==> config.mk <==
export PLATFORM = ihp-sg13g2
export DESIGN_NAME = ascii_case_stream
export DESIGN_NICKNAME = d
export VERILOG_FILES = /design/src/rtl/ascii_case_pkg.sv /design/src/rtl/case_lane_conv.sv /design/src/rtl/ascii_case_stream.sv
export SDC_FILE = /design/constraint.sdc
export NUM_CORES = 1
export LEC_CHECK = 0
export BUFFER_PORTS_ARGS = -buffer_cell sg13g2_buf_1
export CAP_MARGIN = 5
export CORE_AREA = 24 24 163 166
export DETAILED_ROUTE_END_ITERATION = 16
export DIE_AREA = 0 0 187 190
export PLACE_DENSITY = 0.75
export SLEW_MARGIN = 20
export SYNTH_ARGS = -nofsm -noshare
export SYNTH_HDL_FRONTEND = slang
export SYNTH_HIERARCHICAL = 1
export SYNTH_SLANG_ARGS = --single-unit
==> constraint.sdc <==
create_clock -name clk -period 1.49 [get_ports clk]
set_input_delay 0.0745 -clock clk [delete_from_list [all_inputs] [get_ports clk]]
set_output_delay 0.0745 -clock clk [all_outputs]
set_load 0.02 [all_outputs]
==> src/rtl/ascii_case_pkg.sv <==
// Shared constants for the ASCII case-conversion stream: mode codes,
// letter bounds and the skid-buffer state encoding.
package ascii_case_pkg;

    localparam logic [1:0] MODE_PASS   = 2'b00;
    localparam logic [1:0] MODE_UPPER  = 2'b01;
    localparam logic [1:0] MODE_LOWER  = 2'b10;
    localparam logic [1:0] MODE_TOGGLE = 2'b11;

    localparam logic [7:0] UC_LO = 8'h41;
    localparam logic [7:0] UC_HI = 8'h5A;
    localparam logic [7:0] LC_LO = 8'h61;
    localparam logic [7:0] LC_HI = 8'h7A;

    typedef enum logic [1:0] {
        SKID_EMPTY = 2'b00,
        SKID_ONE   = 2'b01,
        SKID_TWO   = 2'b10
    } skid_state_e;

endpackage

==> src/rtl/case_lane_conv.sv <==
// Single-byte case converter: letters get bit5 adjusted by mode, everything
// else passes; a masked-off lane yields 0x00 and never reports a change.
module case_lane_conv
    import ascii_case_pkg::*;
(
    input  logic [7:0] ch,
    input  logic [1:0] mode,
    input  logic       keep,
    output logic [7:0] conv,
    output logic       changed
);

    logic is_uc;
    logic is_lc;
    logic flip;

    always_comb begin
        is_uc = (ch >= UC_LO) && (ch <= UC_HI);
        is_lc = (ch >= LC_LO) && (ch <= LC_HI);
        flip  = 1'b0;
        case (mode)
            MODE_UPPER:  flip = is_lc;
            MODE_LOWER:  flip = is_uc;
            MODE_TOGGLE: flip = is_uc | is_lc;
            default:     flip = 1'b0;
        endcase
        conv    = keep ? (ch ^ {2'b00, flip, 5'b00000}) : 8'h00;
        changed = keep & flip;
    end

endmodule

==> src/rtl/ascii_case_stream.sv <==
// Multi-lane ASCII case converter with valid/ready handshake, a registered
// two-entry skid buffer and a saturating count of bytes actually changed.
module ascii_case_stream
    import ascii_case_pkg::*;
#(
    parameter int LANES = 4,
    parameter int CNT_W = 16
) (
    input  logic                 clk,
    input  logic                 rst,
    input  logic [1:0]           mode,
    input  logic [8*LANES-1:0]   in_data,
    input  logic [LANES-1:0]     in_keep,
    input  logic                 in_last,
    input  logic                 in_valid,
    output logic                 in_ready,
    output logic [8*LANES-1:0]   out_data,
    output logic [LANES-1:0]     out_keep,
    output logic                 out_last,
    output logic                 out_valid,
    input  logic                 out_ready,
    input  logic                 cnt_clear,
    output logic [CNT_W-1:0]     conv_count
);

    localparam int DW   = 8 * LANES;
    localparam int PC_W = $clog2(LANES + 1);

    function automatic logic [CNT_W-1:0] sat_add(input logic [CNT_W-1:0] a,
                                                 input logic [PC_W-1:0]  b);
        logic [CNT_W+PC_W-1:0] sum;
        sum = {{PC_W{1'b0}}, a} + {{CNT_W{1'b0}}, b};
        if (sum > {{PC_W{1'b0}}, {CNT_W{1'b1}}})
            return {CNT_W{1'b1}};
        return sum[CNT_W-1:0];
    endfunction

    logic [DW-1:0]    conv_data;
    logic [LANES-1:0] lane_chg;
    logic [PC_W-1:0]  n_chg;

    for (genvar i = 0; i < LANES; i++) begin : g_lane
        case_lane_conv u_lane (
            .ch      (in_data[8*i +: 8]),
            .mode    (mode),
            .keep    (in_keep[i]),
            .conv    (conv_data[8*i +: 8]),
            .changed (lane_chg[i])
        );
    end

    always_comb begin
        n_chg = '0;
        for (int i = 0; i < LANES; i++)
            n_chg = n_chg + PC_W'(lane_chg[i]);
    end

    // Acceptance stage: converted beat lands in the output register or skid slot
    skid_state_e      state;
    logic [DW-1:0]    skid_data;
    logic [LANES-1:0] skid_keep;
    logic             skid_last;
    logic             accept;
    logic             pop;

    assign accept = in_valid & in_ready;
    assign pop    = out_valid & out_ready;

    always_ff @(posedge clk) begin
        if (rst) begin
            state      <= SKID_EMPTY;
            in_ready   <= 1'b1;
            out_valid  <= 1'b0;
            out_data   <= '0;
            out_keep   <= '0;
            out_last   <= 1'b0;
            conv_count <= '0;
        end else begin
            if (cnt_clear)
                conv_count <= '0;
            else if (accept)
                conv_count <= sat_add(conv_count, n_chg);

            case (state)
                SKID_EMPTY: begin
                    if (accept) begin
                        out_data  <= conv_data;
                        out_keep  <= in_keep;
                        out_last  <= in_last;
                        out_valid <= 1'b1;
                        state     <= SKID_ONE;
                    end
                end
                SKID_ONE: begin
                    if (accept && !pop) begin
                        skid_data <= conv_data;
                        skid_keep <= in_keep;
                        skid_last <= in_last;
                        in_ready  <= 1'b0;
                        state     <= SKID_TWO;
                    end else if (pop && !accept) begin
                        out_valid <= 1'b0;
                        state     <= SKID_EMPTY;
                    end else if (accept && pop) begin
                        out_data <= conv_data;
                        out_keep <= in_keep;
                        out_last <= in_last;
                    end
                end
                SKID_TWO: begin
                    // in_ready is low here, so only a pop can happen
                    if (pop) begin
                        out_data <= skid_data;
                        out_keep <= skid_keep;
                        out_last <= skid_last;
                        in_ready <= 1'b1;
                        state    <= SKID_ONE;
                    end
                end
                default: begin
                    state     <= SKID_EMPTY;
                    in_ready  <= 1'b1;
                    out_valid <= 1'b0;
                end
            endcase
        end
    end

endmodule

==> summary.log, run 1 <==
[run_status] run status finished with violations
[run_status] failing checks fanout limit, setup timing
[cells_and_area] Nets 851
[worst_setup_path] worst setup path category reg -> reg
[synth] Mapped Avg Cell Area 17.73 µm²
[cells_and_area] Antenna diodes 0
[synth] cell count after synthesis 531
[sta] setup skew after layout 0.005589 ns
[die] initial cell density of the core 49.88%
[global_route] global-route usage over all layers 7.475%
[run] # Max-Cap Violations 0
[cells_and_area] core occupancy in the finished layout 64.35%
[route] Routed wire per std cell 24.35 µm
[cells_and_area] Finished Cell Area 12,150 µm²
[global_route] largest net degree at the start of global routing 17
[synth] number of synthesis warnings 7
[cts] deepest clock path buffer count 2
[sta] Max Transition Viols Final 0
[cts] number of levels the H-tree was split into 4
[power] Overall Power 8.043 mW
[sta] pins over their fanout limit 1
[die] Die Y-Extent 190 µm
[worst_setup_path] data required time of the worst path 1.63 ns
[route] number of antenna-violating nets in the routed design 0
[placed_design] final weighted congestion in routability-driven placement 0.5102
[min_path] worst hold path type in -> reg
[route] DR iter-0 viols 351
[route] post-detailed-route DRC marker count 0
[worst_setup_path] length in cells of the worst reg-to-reg path 5
[die] Std-Cell Rows 36
[placed_design] Port-buffer cells 98
[cells_and_area] area delta synth->final 29.02%
[sta] Final Hold Vio Count 0
[global_route] total congestion overflow after global routing 0
[cts] Skew-Pair Late Insertion Delay 0.29 ns
[cts] clock transition at the register clock pins on the worst setup and hold paths after CTS 0.03 ns
[sta] final setup violation count 1
[route] via count normalized by instance count 5.572
[sta] timing-limited maximum frequency 661.0 MHz
[placed_design] post-detailed-placement cell area 11,230 µm²
[global_route] via count of the first global-routing pass 4,645
[global_route] number of antenna violations at the first check in global routing 0
[cts] number of buffers created by CTS 17
[global_route] wire length of the first global-routing pass 30.46 mm
[sta] unrepaired setup endpoints after global routing true
[die] horizontal extent of the die 187 µm
[cts] clock tree from TritonCTS built
[sta] final clock period utilization by the worst path 101.5%
[worst_setup_path] highest fanout seen on the critical path 6
[sta] Final WS setup -0.02285 ns
[die] num ports 99
[cells_and_area] share of cells above drive strength 1 8.550%
[cts] sink count of the clock tree 94
[power] power per cell area 662.1 nW/µm²
[route] post-detailed-routing wire length 19.65 mm
[synth] sequential fraction of the synthesis area 48.91%
[sta] relative slew slack 86.71%
[worst_setup_path] kind of launch point of the worst setup path register
[die] area enclosed by the die boundary 35,530 µm²
[route] number of vias in the routed layout 4,497
[die] area of the core region 18,880 µm²
[power] Lkg Pwr 487.7 nW
[placed_design] DP HPWL 15.72 mm
[synth] flip-flop cell with the highest count after synthesis sg13g2_dfrbpq_1
[synth] synthesized area 9415 µm²
[sta] slew at the pin closest to its max-slew limit 0.3332 ns
[power] Max IR drop VDD 4.633 mV
[cts] root buffer cell sg13g2_buf_8
[synth] Unique masters post-synth 32
[min_path] hold path cells 2
[route] number of detailed-routing iterations run before antenna repair 5
[synth] number of storage elements in the synthesis netlist 94
[die] number of tap instances 0
[sta] final critical delay including setup and external delays 1.513 ns
[worst_setup_path] CP endpoint kind register
[worst_setup_path] critical path arrival 1.65 ns
[placed_design] DP Worst Slack -0.3358 ns
[layer usage]
layer	wire, µm	track usage, %	up-vias
Metal5	0	0	-
Metal4	635	0.1244	0
Metal3	8138	10.87	110
Metal2	10880	19.82	2005
Metal1	-	-	2382
[Yosys cell counts (2+ instances only)]
| cell type | n | area [µm²] |
|---|---|---|
| sg13g2_nor2_1 | 86 | 624.2 |
| sg13g2_o21ai_1 | 9 | 81.65 |
| sg13g2_buf_8 | 5 | 117.9 |
| sg13g2_nand4_1 | 9 | 97.98 |
| sg13g2_nor2b_1 | 8 | 72.58 |
| sg13g2_and3_1 | 3 | 38.10 |
| sg13g2_nor2b_2 | 4 | 50.80 |
| sg13g2_a21oi_1 | 19 | 172.4 |
| sg13g2_nand3_1 | 11 | 99.79 |
| sg13g2_xnor2_1 | 4 | 58.06 |
| sg13g2_dfrbpq_1 | 94 | 4605 |
| sg13g2_and4_1 | 7 | 101.6 |
| sg13g2_nor4_2 | 9 | 196.0 |
| sg13g2_nor3_1 | 41 | 372.0 |
| sg13g2_a22oi_1 | 2 | 21.70 |
| sg13g2_a221oi_1 | 12 | 174.2 |
| sg13g2_inv_1 | 15 | 81.65 |
| sg13g2_nand2_1 | 16 | 116.1 |
| sg13g2_and2_1 | 47 | 426.4 |
| sg13g2_buf_2 | 9 | 81.65 |
| sg13g2_nor4_1 | 3 | 32.66 |
| sg13g2_mux2_1 | 81 | 1470 |
| sg13g2_buf_1 | 22 | 159.7 |
| sg13g2_or2_1 | 4 | 36.29 |
| sg13g2_nand2b_1 | 4 | 36.29 |
[report_power, final]
| group | switching [mW] | internal [mW] |
|---|---|---|
| sequential | 0.209 | 4.28 |
| clock | 0.741 | 1.61 |
| combinational | 0.628 | 0.578 |
[placed cells by master, fill, tap and decap left out, types with 15 or more instances in the layout]
master,Yosys,routed
sg13g2_nor2_1,86,85
sg13g2_and2_1,47,44
sg13g2_nand2_1,16,15
sg13g2_inv_1,15,17
sg13g2_nor3_1,41,41
sg13g2_buf_2,9,20
sg13g2_buf_16,0,17
sg13g2_mux2_1,81,81
sg13g2_buf_1,22,173
sg13g2_tiehi,1,94
sg13g2_dfrbpq_1,94,94
sg13g2_a21oi_1,19,15
[through the flow]
| step | setup TNS [ns] | hold WS [ns] | cells |
|---|---|---|---|
| after global routing | -0.4580 | 0.01161 | 807 |
| after CTS | 0 | 0.004780 | 803 |
| final | -0.02285 | 0.01975 | 807 |
| after floorplan | -0.01366 | 0.1656 | 624 |
| after detailed placement | -4.120 | 0.2958 | 783 |
| after global placement | -2.568 | 0.2877 | 783 |
[registers in the layout, summed over array words and instances (netlist names)]
register    flops
out_valid       1
state           2
out_data       32
out_keep        4
skid_keep       4
skid_last       1
in_ready        1
out_last        1
skid_data      32
conv_count     16
[layout make-up]
type                            instances  area, µm²
Inverter                               15      81.65
Clock buffer                           17      749.3
Sequential cell                        94       4605
Clock inverter                          2      10.89
Fill cell                             971       6730
Multi-Input combinational cell        385       4411
Timing Repair Buffer                  200       1608
Tie cell                               94      682.2
[logic make-up after synthesis]
family | synth area share (%)
flip-flops | 48.91
AND/OR/NAND/NOR | 25.03
multiplexers | 15.61
XOR/XNOR | 0.6167
other | 0.07709
buffers and inverters | 4.683
AO/OA/AOI/OAI | 5.068
[final timing paths]
kind / startpoint / end / slack (ns)
max: conv_count[9] / conv_count[1] / -0.02
min: out_ready / state[1] / 0.02
max reg2reg: conv_count[9] / conv_count[1] / -0.02
min reg2reg: out_data[27] / out_data[27] / 0.31
[repair_timing]
action	CTS	global route
pin swaps	1	14
endpoints found under the setup margin	1	34
resized for setup	2	21
endpoints found under the hold margin	1	0
setup buffers	0	4
hold buffers	1	0
cloned	0	0
[worst max-delay path, stage by stage, from the launching register on]
cell	delay, ns
sg13g2_dfrbpq_1	0.23
sg13g2_and4_1	0.23
sg13g2_nand4_1	0.31
sg13g2_nor4_2	0.22
sg13g2_a221oi_1	0.16
sg13g2_a221oi_1	0.20
No activity file was read; power rests on OpenSTA's default activity.
==> inputs of run 2 (changes only) <==
--- a/config.mk
+++ b/config.mk
@@ -5,12 +5,12 @@
 export SDC_FILE = /design/constraint.sdc
 export NUM_CORES = 1
 export LEC_CHECK = 0
-export BUFFER_PORTS_ARGS = -buffer_cell sg13g2_buf_1
 export CAP_MARGIN = 5
 export CORE_AREA = 24 24 163 166
 export DETAILED_ROUTE_END_ITERATION = 16
 export DIE_AREA = 0 0 187 190
-export PLACE_DENSITY = 0.75
+export DONT_BUFFER_PORTS = 1
+export PLACE_DENSITY = 0.66
 export SLEW_MARGIN = 20
 export SYNTH_ARGS = -nofsm -noshare
 export SYNTH_HDL_FRONTEND = slang
==> constraint.sdc (replaced) <==
create_clock -name clk -period 1.5 [get_ports clk]
set_input_delay 0.075 -clock clk [delete_from_list [all_inputs] [get_ports clk]]
set_output_delay 0.075 -clock clk [all_outputs]
set_load 0.02 [all_outputs]
==> run 2 against run 1 <==
Effect of this change:
- the flow finishes with violations (fanout limit)
- non-clock buffer count fell by 74
- largest power group unchanged
- clock power about the same
- first-iteration DRC count is 50% lower
- critical endpoint is now conv_count[10]
- highest routed layer is now Metal5
- critical path type is now in -> reg
- count of clock-buffer cells in the layout stayed put
==> summary.log, run 2 (synthesis gave the netlist of run 1 again) <==
[sta] final critical delay including setup and external delays 1.347 ns
[cts] number of buffers created by CTS 17 [unchanged]
[cells_and_area] Finished Cell Area 11,920 µm² [-1.9%]
[sta] final clock period utilization by the worst path 89.81%
[power] share of power burned in combinational logic 12.5% [-2.5 points]
[cts] deepest clock path buffer count 2 [unchanged]
[power] Int Power 6.402 mW [-0.97%]
[worst_setup_path] slowest cell on the critical path sg13g2_a21o_2
[placed_design] Port-buffer cells 0 [-100%]
[placed_design] final weighted congestion in routability-driven placement 0.5187 [+1.7%]
[die] Die Y-Extent 190 µm [unchanged]
[route] number of antenna-violating nets in the routed design 0 [unchanged]
[cts] root buffer cell sg13g2_buf_8
[worst_setup_path] CP endpoint kind register
[route] number of detailed-routing iterations run before antenna repair 4 [-1]
[global_route] total congestion overflow after global routing 0 [unchanged]
[cts] Skew-Pair Late Insertion Delay 0.30 ns [about the same]
[min_path] worst hold path type in -> reg
[route] Metal4 WL 482 µm [-24%]
[sta] Sum Neg Setup Slack 0 ns [+0.02285 ns]
[run_status] failing checks fanout limit
[sta] slew at the pin closest to its max-slew limit 0.2660 ns [-0.06727 ns]
[global_route] largest net degree at the start of global routing 42 [+25]
[die] num ports 99 [unchanged]
[global_route] global-route usage over all layers 7.591% [+0.12 points]
[worst_setup_path] kind of cell adding the most delay to the critical path simple AND/OR/NAND/NOR gates
[power] Lkg Pwr 512.9 nW [+5.2%]
[route] number of vias in the routed layout 4,168 [-7.3%]
[placed_design] post-detailed-placement cell area 10,310 µm² [-8.2%]
[sta] pins over their fanout limit 1 [unchanged]
[cells_and_area] Antenna diodes 0 [unchanged]
[cells_and_area] Nets 777 [-8.7%]
[die] number of tap instances 0 [unchanged]
[route] post-detailed-route DRC marker count 0 [unchanged]
[cells_and_area] core occupancy in the finished layout 63.15% [-1.2 points]
[power] portion of total power attributed to the clock network 29.7% [+0.5 points]
[die] horizontal extent of the die 187 µm [unchanged]
[cells_and_area] share of cells above drive strength 1 6.685% [-1.9 points]
[die] Std-Cell Rows 36 [unchanged]
[worst_setup_path] kind of launch point of the worst setup path primary input
[worst_setup_path] highest fanout seen on the critical path 8 [+2]
[sta] setup skew after layout 0.009178 ns [+0.003589 ns]
[cts] sink count of the clock tree 94 [unchanged]
[die] area of the core region 18,880 µm² [unchanged]
[worst_setup_path] data required time of the worst path 1.65 ns [+0.02 ns]
[die] initial cell density of the core 49.88% [unchanged]
[cts] clock transition at the register clock pins on the worst setup and hold paths after CTS 0.03 ns [about the same]
[power] power per cell area 663.6 nW/µm² [+0.23%]
[cells_and_area] leading cell types in the layout, fill and taps excluded sg13g2_dfrbpq_1 (94), sg13g2_tiehi (94), sg13g2_nor2_1 (86), sg13g2_mux2_1 (81), sg13g2_buf_1 (62)
[sta] Final WS setup 0.1528 ns [+0.1757 ns]
[global_route] wire length of the first global-routing pass 30.46 mm [about the same]
[route] Metal3 Routed Length 8.710 mm [+7.0%]
[cts] clock tree from TritonCTS built
[run] # Max-Cap Violations 0 [unchanged]
[route] post-detailed-routing wire length 19.84 mm [+0.98%]
[worst_setup_path] critical path arrival 1.50 ns [-0.15 ns]
[sta] final setup violation count 0 [-1]
[power] sequential group share of total power 57.8% [+2.0 points]
[sta] relative slew slack 89.39% [+2.7 points]
[route] WL Metal2 10.61 mm [-2.5%]
[run_status] run status finished with violations
[cts] number of levels the H-tree was split into 4 [unchanged]
[worst_setup_path] most frequent cell on the critical path sg13g2_a221oi_1
[power] Switching Power 1.508 mW [-4.4%]
[worst_setup_path] CP peak stage delay 0.22 ns [-0.09 ns]
[power] Overall Power 7.911 mW [-1.6%]
[cells_and_area] area delta synth->final 26.61%
[sta] Final Hold Vio Count 0 [unchanged]
[die] area enclosed by the die boundary 35,530 µm² [unchanged]
[placed_design] DP Worst Slack -0.1566 ns [+0.1793 ns]
[route] DR iter-0 viols 176 [-50%]
[sta] timing-limited maximum frequency 742.3 MHz
[power] Max IR drop VDD 6.220 mV [+34%]
[route] Routed wire per std cell 27.07 µm [+11%]
[worst_setup_path] number of buffer and inverter instances along the worst setup path 1 [+1]
[sta] Max Transition Viols Final 0 [unchanged]
[placed_design] DP HPWL 14.53 mm [-7.5%]
[sta] unrepaired setup endpoints after global routing false
[route] via count normalized by instance count 5.686 [+2.0%]
[worst_setup_path] list of cells traversed by the critical path a21oi_1, nor2_1, nor4_2, and2_1, nand3_1, a221oi_1, a21o_2, buf_8, nand4_1, a221oi_1
[global_route] number of antenna violations at the first check in global routing 0 [unchanged]
[power] Sw Ratio 19.07% [-0.55 points]
[global_route] via count of the first global-routing pass 4,405 [-5.2%]
[cells_and_area] registers with the most flip-flops out_data (32), skid_data (32), conv_count (16)
[worst_setup_path] worst setup path category in -> reg
[run 2: cell type report]
| class | instances | area (µm²) |
|---|---|---|
| tie | 94 | 682.2 |
| clock buffer | 17 | 749.3 |
| fill | 939 | 6956 |
| timing repair buffer | 126 | 1419 |
| inverter | 15 | 81.65 |
| clock inverter | 2 | 10.89 |
| multi-input combinational | 385 | 4373 |
| sequential | 94 | 4605 |
[run 2: path summary, 6_finish.rpt]
path | cells after the start | slack (ns) | from | endpoint
max | 10 | 0.15 | in_data[25] | conv_count[10]
min | 2 | 0.005 | in_keep[2] | skid_data[23]
max reg2reg | 5 | 0.15 | conv_count[11] | conv_count[1]
min reg2reg | 1 | 0.32 | skid_last | skid_last
[run 2: metrics by stage]
stage	hold slack (ns)	cells
finish	0.004530	733
global route	0.006365	733
CTS	0.002281	725
detailed placement	0.1603	658
global placement	0.1578	658
floorplan	0.1661	624
[run 2: repair_timing]
item                       in CTS  in global routing
setup endpoints to repair       7                  0
hold buffers                   48                  0
hold endpoints to repair       74                  0
setup buffers                   0                  0
gates resized for setup         1                  0
[run 2: power groups by stage]
stage	registers [mW]	logic, mW	clock network [mW]
4_1_cts	4.59	0.988	2.39
2_1_floorplan	4.52	0.706	0
5_1_grt	4.63	1.11	2.47
3_3_place_gp	4.59	0.862	0
3_5_place_dp	4.62	0.884	0
6_report	4.57	0.991	2.35
[run 2: metal layers]
metal	up-vias	track usage [%]	part of all wire (%)
Metal4	3	0.01244	2.4
Metal3	93	11.88	44
Metal5	-	0	0.22
Metal1	2233	-	-
Metal2	1839	19.18	53
[run 2: worst reg2reg max path, delay by kind of cell (launching register included)]
kind            cells  stage delay [ns]
flops               1             0.19
simple gates        3             0.71
compound gates      2             0.30
==> inputs of run 3 (changes only) <==
--- a/config.mk
+++ b/config.mk
@@ -10,7 +10,8 @@
 export DETAILED_ROUTE_END_ITERATION = 16
 export DIE_AREA = 0 0 187 190
 export DONT_BUFFER_PORTS = 1
-export PLACE_DENSITY = 0.66
+export PLACE_DENSITY = 0.69
+export REMOVE_ABC_BUFFERS = 1
 export SLEW_MARGIN = 20
 export SYNTH_ARGS = -nofsm -noshare
 export SYNTH_HDL_FRONTEND = slang
==> constraint.sdc (replaced) <==
create_clock -name clk -period 1.2 [get_ports clk]
set_input_delay 0.06 -clock clk [delete_from_list [all_inputs] [get_ports clk]]
set_output_delay 0.06 -clock clk [all_outputs]
set_load 0.02 [all_outputs]
==> run 3 against run 2 <==
Effect of this change:
- the run ends with fanout limit, setup timing unresolved
- first-iteration DRC count increased by 68%
- register-to-register slack worse by 0.16 ns
- critical endpoint unchanged
- total power grew 26%
- highest routed layer is now Metal4
- cell count rose by 2.5%
==> summary.log, run 3 (synthesis gave the netlist of run 1 again) <==
[run_status] run status finished with violations
[run_status] failing checks fanout limit, setup timing
[cells_and_area] area delta synth->final 30.89%
[power] share of power burned in combinational logic 13.4% [+0.9 points]
[route] Metal3 Routed Length 8.539 mm [-2.0%]
[die] area of the core region 18,880 µm² [unchanged]
[global_route] largest net degree at the start of global routing 45 [+7.1%]
[global_route] number of antenna violations at the first check in global routing 0 [unchanged]
[power] portion of total power attributed to the clock network 29.4% [-0.3 points]
[sta] final critical delay including setup and external delays 1.267 ns
[die] Std-Cell Rows 36 [unchanged]
[die] horizontal extent of the die 187 µm [unchanged]
[route] post-detailed-routing wire length 20.43 mm [+2.9%]
[cts] clock tree from TritonCTS built
[power] power per cell area 811.0 nW/µm² [+22%]
[worst_setup_path] CP endpoint kind register
[global_route] via count of the first global-routing pass 4,489 [+1.9%]
[min_path] hold path cells 3 [+1]
[sta] slew at the pin closest to its max-slew limit 0.8532 ns [+0.5872 ns]
[route] Routed wire per std cell 27.20 µm [+0.47%]
[route] post-detailed-route DRC marker count 0 [unchanged]
[placed_design] DP Worst Slack -0.5208 ns [-0.3643 ns]
[cells_and_area] most common cell after layout, fill and taps aside sg13g2_tiehi
[worst_setup_path] kind of launch point of the worst setup path primary input
[sta] unrepaired setup endpoints after global routing true
[die] num ports 99 [unchanged]
[worst_setup_path] critical path arrival 1.42 ns [-0.08 ns]
[sta] pins over their fanout limit 2 [+1]
[cts] root buffer cell sg13g2_buf_8
[cts] deepest clock path buffer count 2 [unchanged]
[route] highest metal layer with signal wires Metal4
[power] Max IR drop VDD 8.630 mV [+39%]
[cts] number of buffers created by CTS 17 [unchanged]
[cells_and_area] Antenna diodes 0 [unchanged]
[die] number of tap instances 0 [unchanged]
[power] Lkg Pwr 499.8 nW [-2.5%]
[cells_and_area] Nets 795 [+2.3%]
[power] Switching Power 1.924 mW [+28%]
[global_route] total congestion overflow after global routing 0 [unchanged]
[sta] Final WS setup -0.06651 ns [-0.2193 ns]
[worst_setup_path] data required time of the worst path 1.36 ns [-0.29 ns]
[die] area enclosed by the die boundary 35,530 µm² [unchanged]
[worst_setup_path] highest fanout seen on the critical path 8 [unchanged]
[global_route] global-route usage over all layers 7.627% [+0.036 points]
[die] initial cell density of the core 49.88% [unchanged]
[worst_setup_path] length in cells of the worst reg-to-reg path 6 [+1]
[cts] number of levels the H-tree was split into 4 [unchanged]
[route] DR iter-0 viols 296 [+68%]
[min_path] worst hold path type in -> reg
[cts] sink count of the clock tree 94 [unchanged]
[route] number of antenna-violating nets in the routed design 0 [unchanged]
[power] sequential group share of total power 57.2% [-0.6 points]
[cells_and_area] number of fill cells in the layout 914 [-2.7%]
[cells_and_area] share of cells above drive strength 1 12.92% [+6.2 points]
[worst_setup_path] worst setup path category in -> reg
[cells_and_area] leading cell types in the layout, fill and taps excluded sg13g2_tiehi (94), sg13g2_dfrbpq_1 (92), sg13g2_nor2_1 (82), sg13g2_mux2_1 (81), sg13g2_buf_1 (69)
[placed_design] Port-buffer cells 0 [unchanged]
[sta] Max Transition Viols Final 0 [unchanged]
[cells_and_area] area of the multi-input gates 4491 µm² [+2.7%]
[placed_design] final weighted congestion in routability-driven placement 0.5183 [about the same]
[route] WL Metal2 11.40 mm [+7.5%]
[sta] Final Hold Vio Count 0 [unchanged]
[sta] relative slew slack 65.97% [-23 points]
[cts] clock transition at the register clock pins on the worst setup and hold paths after CTS 0.03 ns [about the same]
[sta] Sum Neg Setup Slack -0.3322 ns [-0.3322 ns]
[worst_setup_path] end of the worst register-to-register path conv_count[1]
[route] number of vias in the routed layout 4,356 [+4.5%]
[min_path] Hold Crit Endpoint out_keep[1]
[cells_and_area] registers with the most flip-flops out_data (32), skid_data (32), conv_count (16)
[route] number of detailed-routing iterations run before antenna repair 4 [unchanged]
[power] Int Power 8.071 mW [+26%]
[cells_and_area] core occupancy in the finished layout 65.28% [+2.1 points]
[sta] final setup violation count 12 [+12]
[worst_setup_path] reg-to-reg startpoint conv_count[5]
[cts] Skew-Pair Late Insertion Delay 0.30 ns [about the same]
[cells_and_area] area used by sequential logic in the layout 4609 µm² [about the same]
[route] Metal4 WL 486 µm [+0.83%]
[sta] final clock period utilization by the worst path 105.5%
[worst_setup_path] FF-to-FF setup slack -0.01 ns [-0.16 ns]
[placed_design] DP HPWL 14.33 mm [-1.4%]
[route] via count normalized by instance count 5.800 [+2.0%]
[power] Sw Ratio 19.25% [+0.18 points]
[min_path] hold_sp in_keep[1]
[sta] timing-limited maximum frequency 789.6 MHz
[sta] setup skew after layout 0.005139 ns [-0.004039 ns]
[global_route] wire length of the first global-routing pass 30.63 mm [+0.54%]
[die] Die Y-Extent 190 µm [unchanged]
[run] # Max-Cap Violations 0 [unchanged]
run 3: cell count changes in the layout (fill, tap and decap cells not counted), sizes merged:
cell,before,now
buf,95,121
dlygate4sd3,48,40
run 3: per-layer routing:
metal / GRT usage, % / up-vias
Metal5: 0 / -
Metal4: 0.2861 / 0
Metal3: 11.69 / 92
Metal2: 19.31 / 1996
Metal1: - / 2268
run 3: how the worst max path moves through the flow:
stage,start,endpoint,slack (ns),cells past startpoint
final,in_data[9],conv_count[10],-0.07,12
after global routing,in_data[1],conv_count[14],-0.20,11
after CTS,in_data[25],conv_count[14],-0.02,11
after detailed placement,in_data[25],conv_count[12],-0.52,11
after global placement,in_data[25],conv_count[10],-0.35,11
after floorplan,in_ready,skid_data[0],-2.25,3
run 3: power by group through the flow:
stage               clock [mW]  combinational [mW]  sequential, mW
floorplan                    0               0.891            5.65
global placement             0                1.12            5.74
detailed placement           0                1.15            5.77
CTS                       2.99                1.27            5.73
global route              3.11                1.48            5.79
finish                    2.94                1.34            5.72
run 3: repair_timing:
item,4_1_cts,5_1_grt
setup endpoints to repair,15,79
gates cloned,0,0
hold endpoints to repair,77,39
hold buffers,39,2
pin swaps,19,25
resized for setup,19,35
setup buffers,18,6
run 3: through the flow:
step,total power [mW],std cells,hold slack (ns),area (µm²)
final,9.995,751,0.01004,12320
after global routing,10.38,751,0.006803,12320
after CTS,9.993,746,-0.1701,12110
after detailed placement,6.917,670,0.1461,10460
after global placement,6.854,669,0.1441,10450
after floorplan,6.544,588,0.1127,9731
run 3: layout make-up:
| cell class | instances | share of cell area (%) |
|---|---|---|
| clock buffer | 17 | 6.081 |
| inverter | 15 | 0.6625 |
| multi-input combinational | 385 | 36.44 |
| timing repair buffer | 144 | 13.80 |
| clock inverter | 2 | 0.08834 |
| sequential | 94 | 37.40 |
| tie | 94 | 5.536 |
run 3: critical path: stages:
cell and delay (ns):
sg13g2_nor4_2 0.02, sg13g2_nor2b_2 0.08, sg13g2_nor4_2 0.16, sg13g2_and2_2 0.16, sg13g2_buf_8 0.08, sg13g2_inv_1 0.04
sg13g2_a221oi_1 0.19, sg13g2_a21o_2 0.19, sg13g2_buf_8 0.09, sg13g2_buf_16 0.07, sg13g2_nand4_1 0.11, sg13g2_a221oi_1 0.16
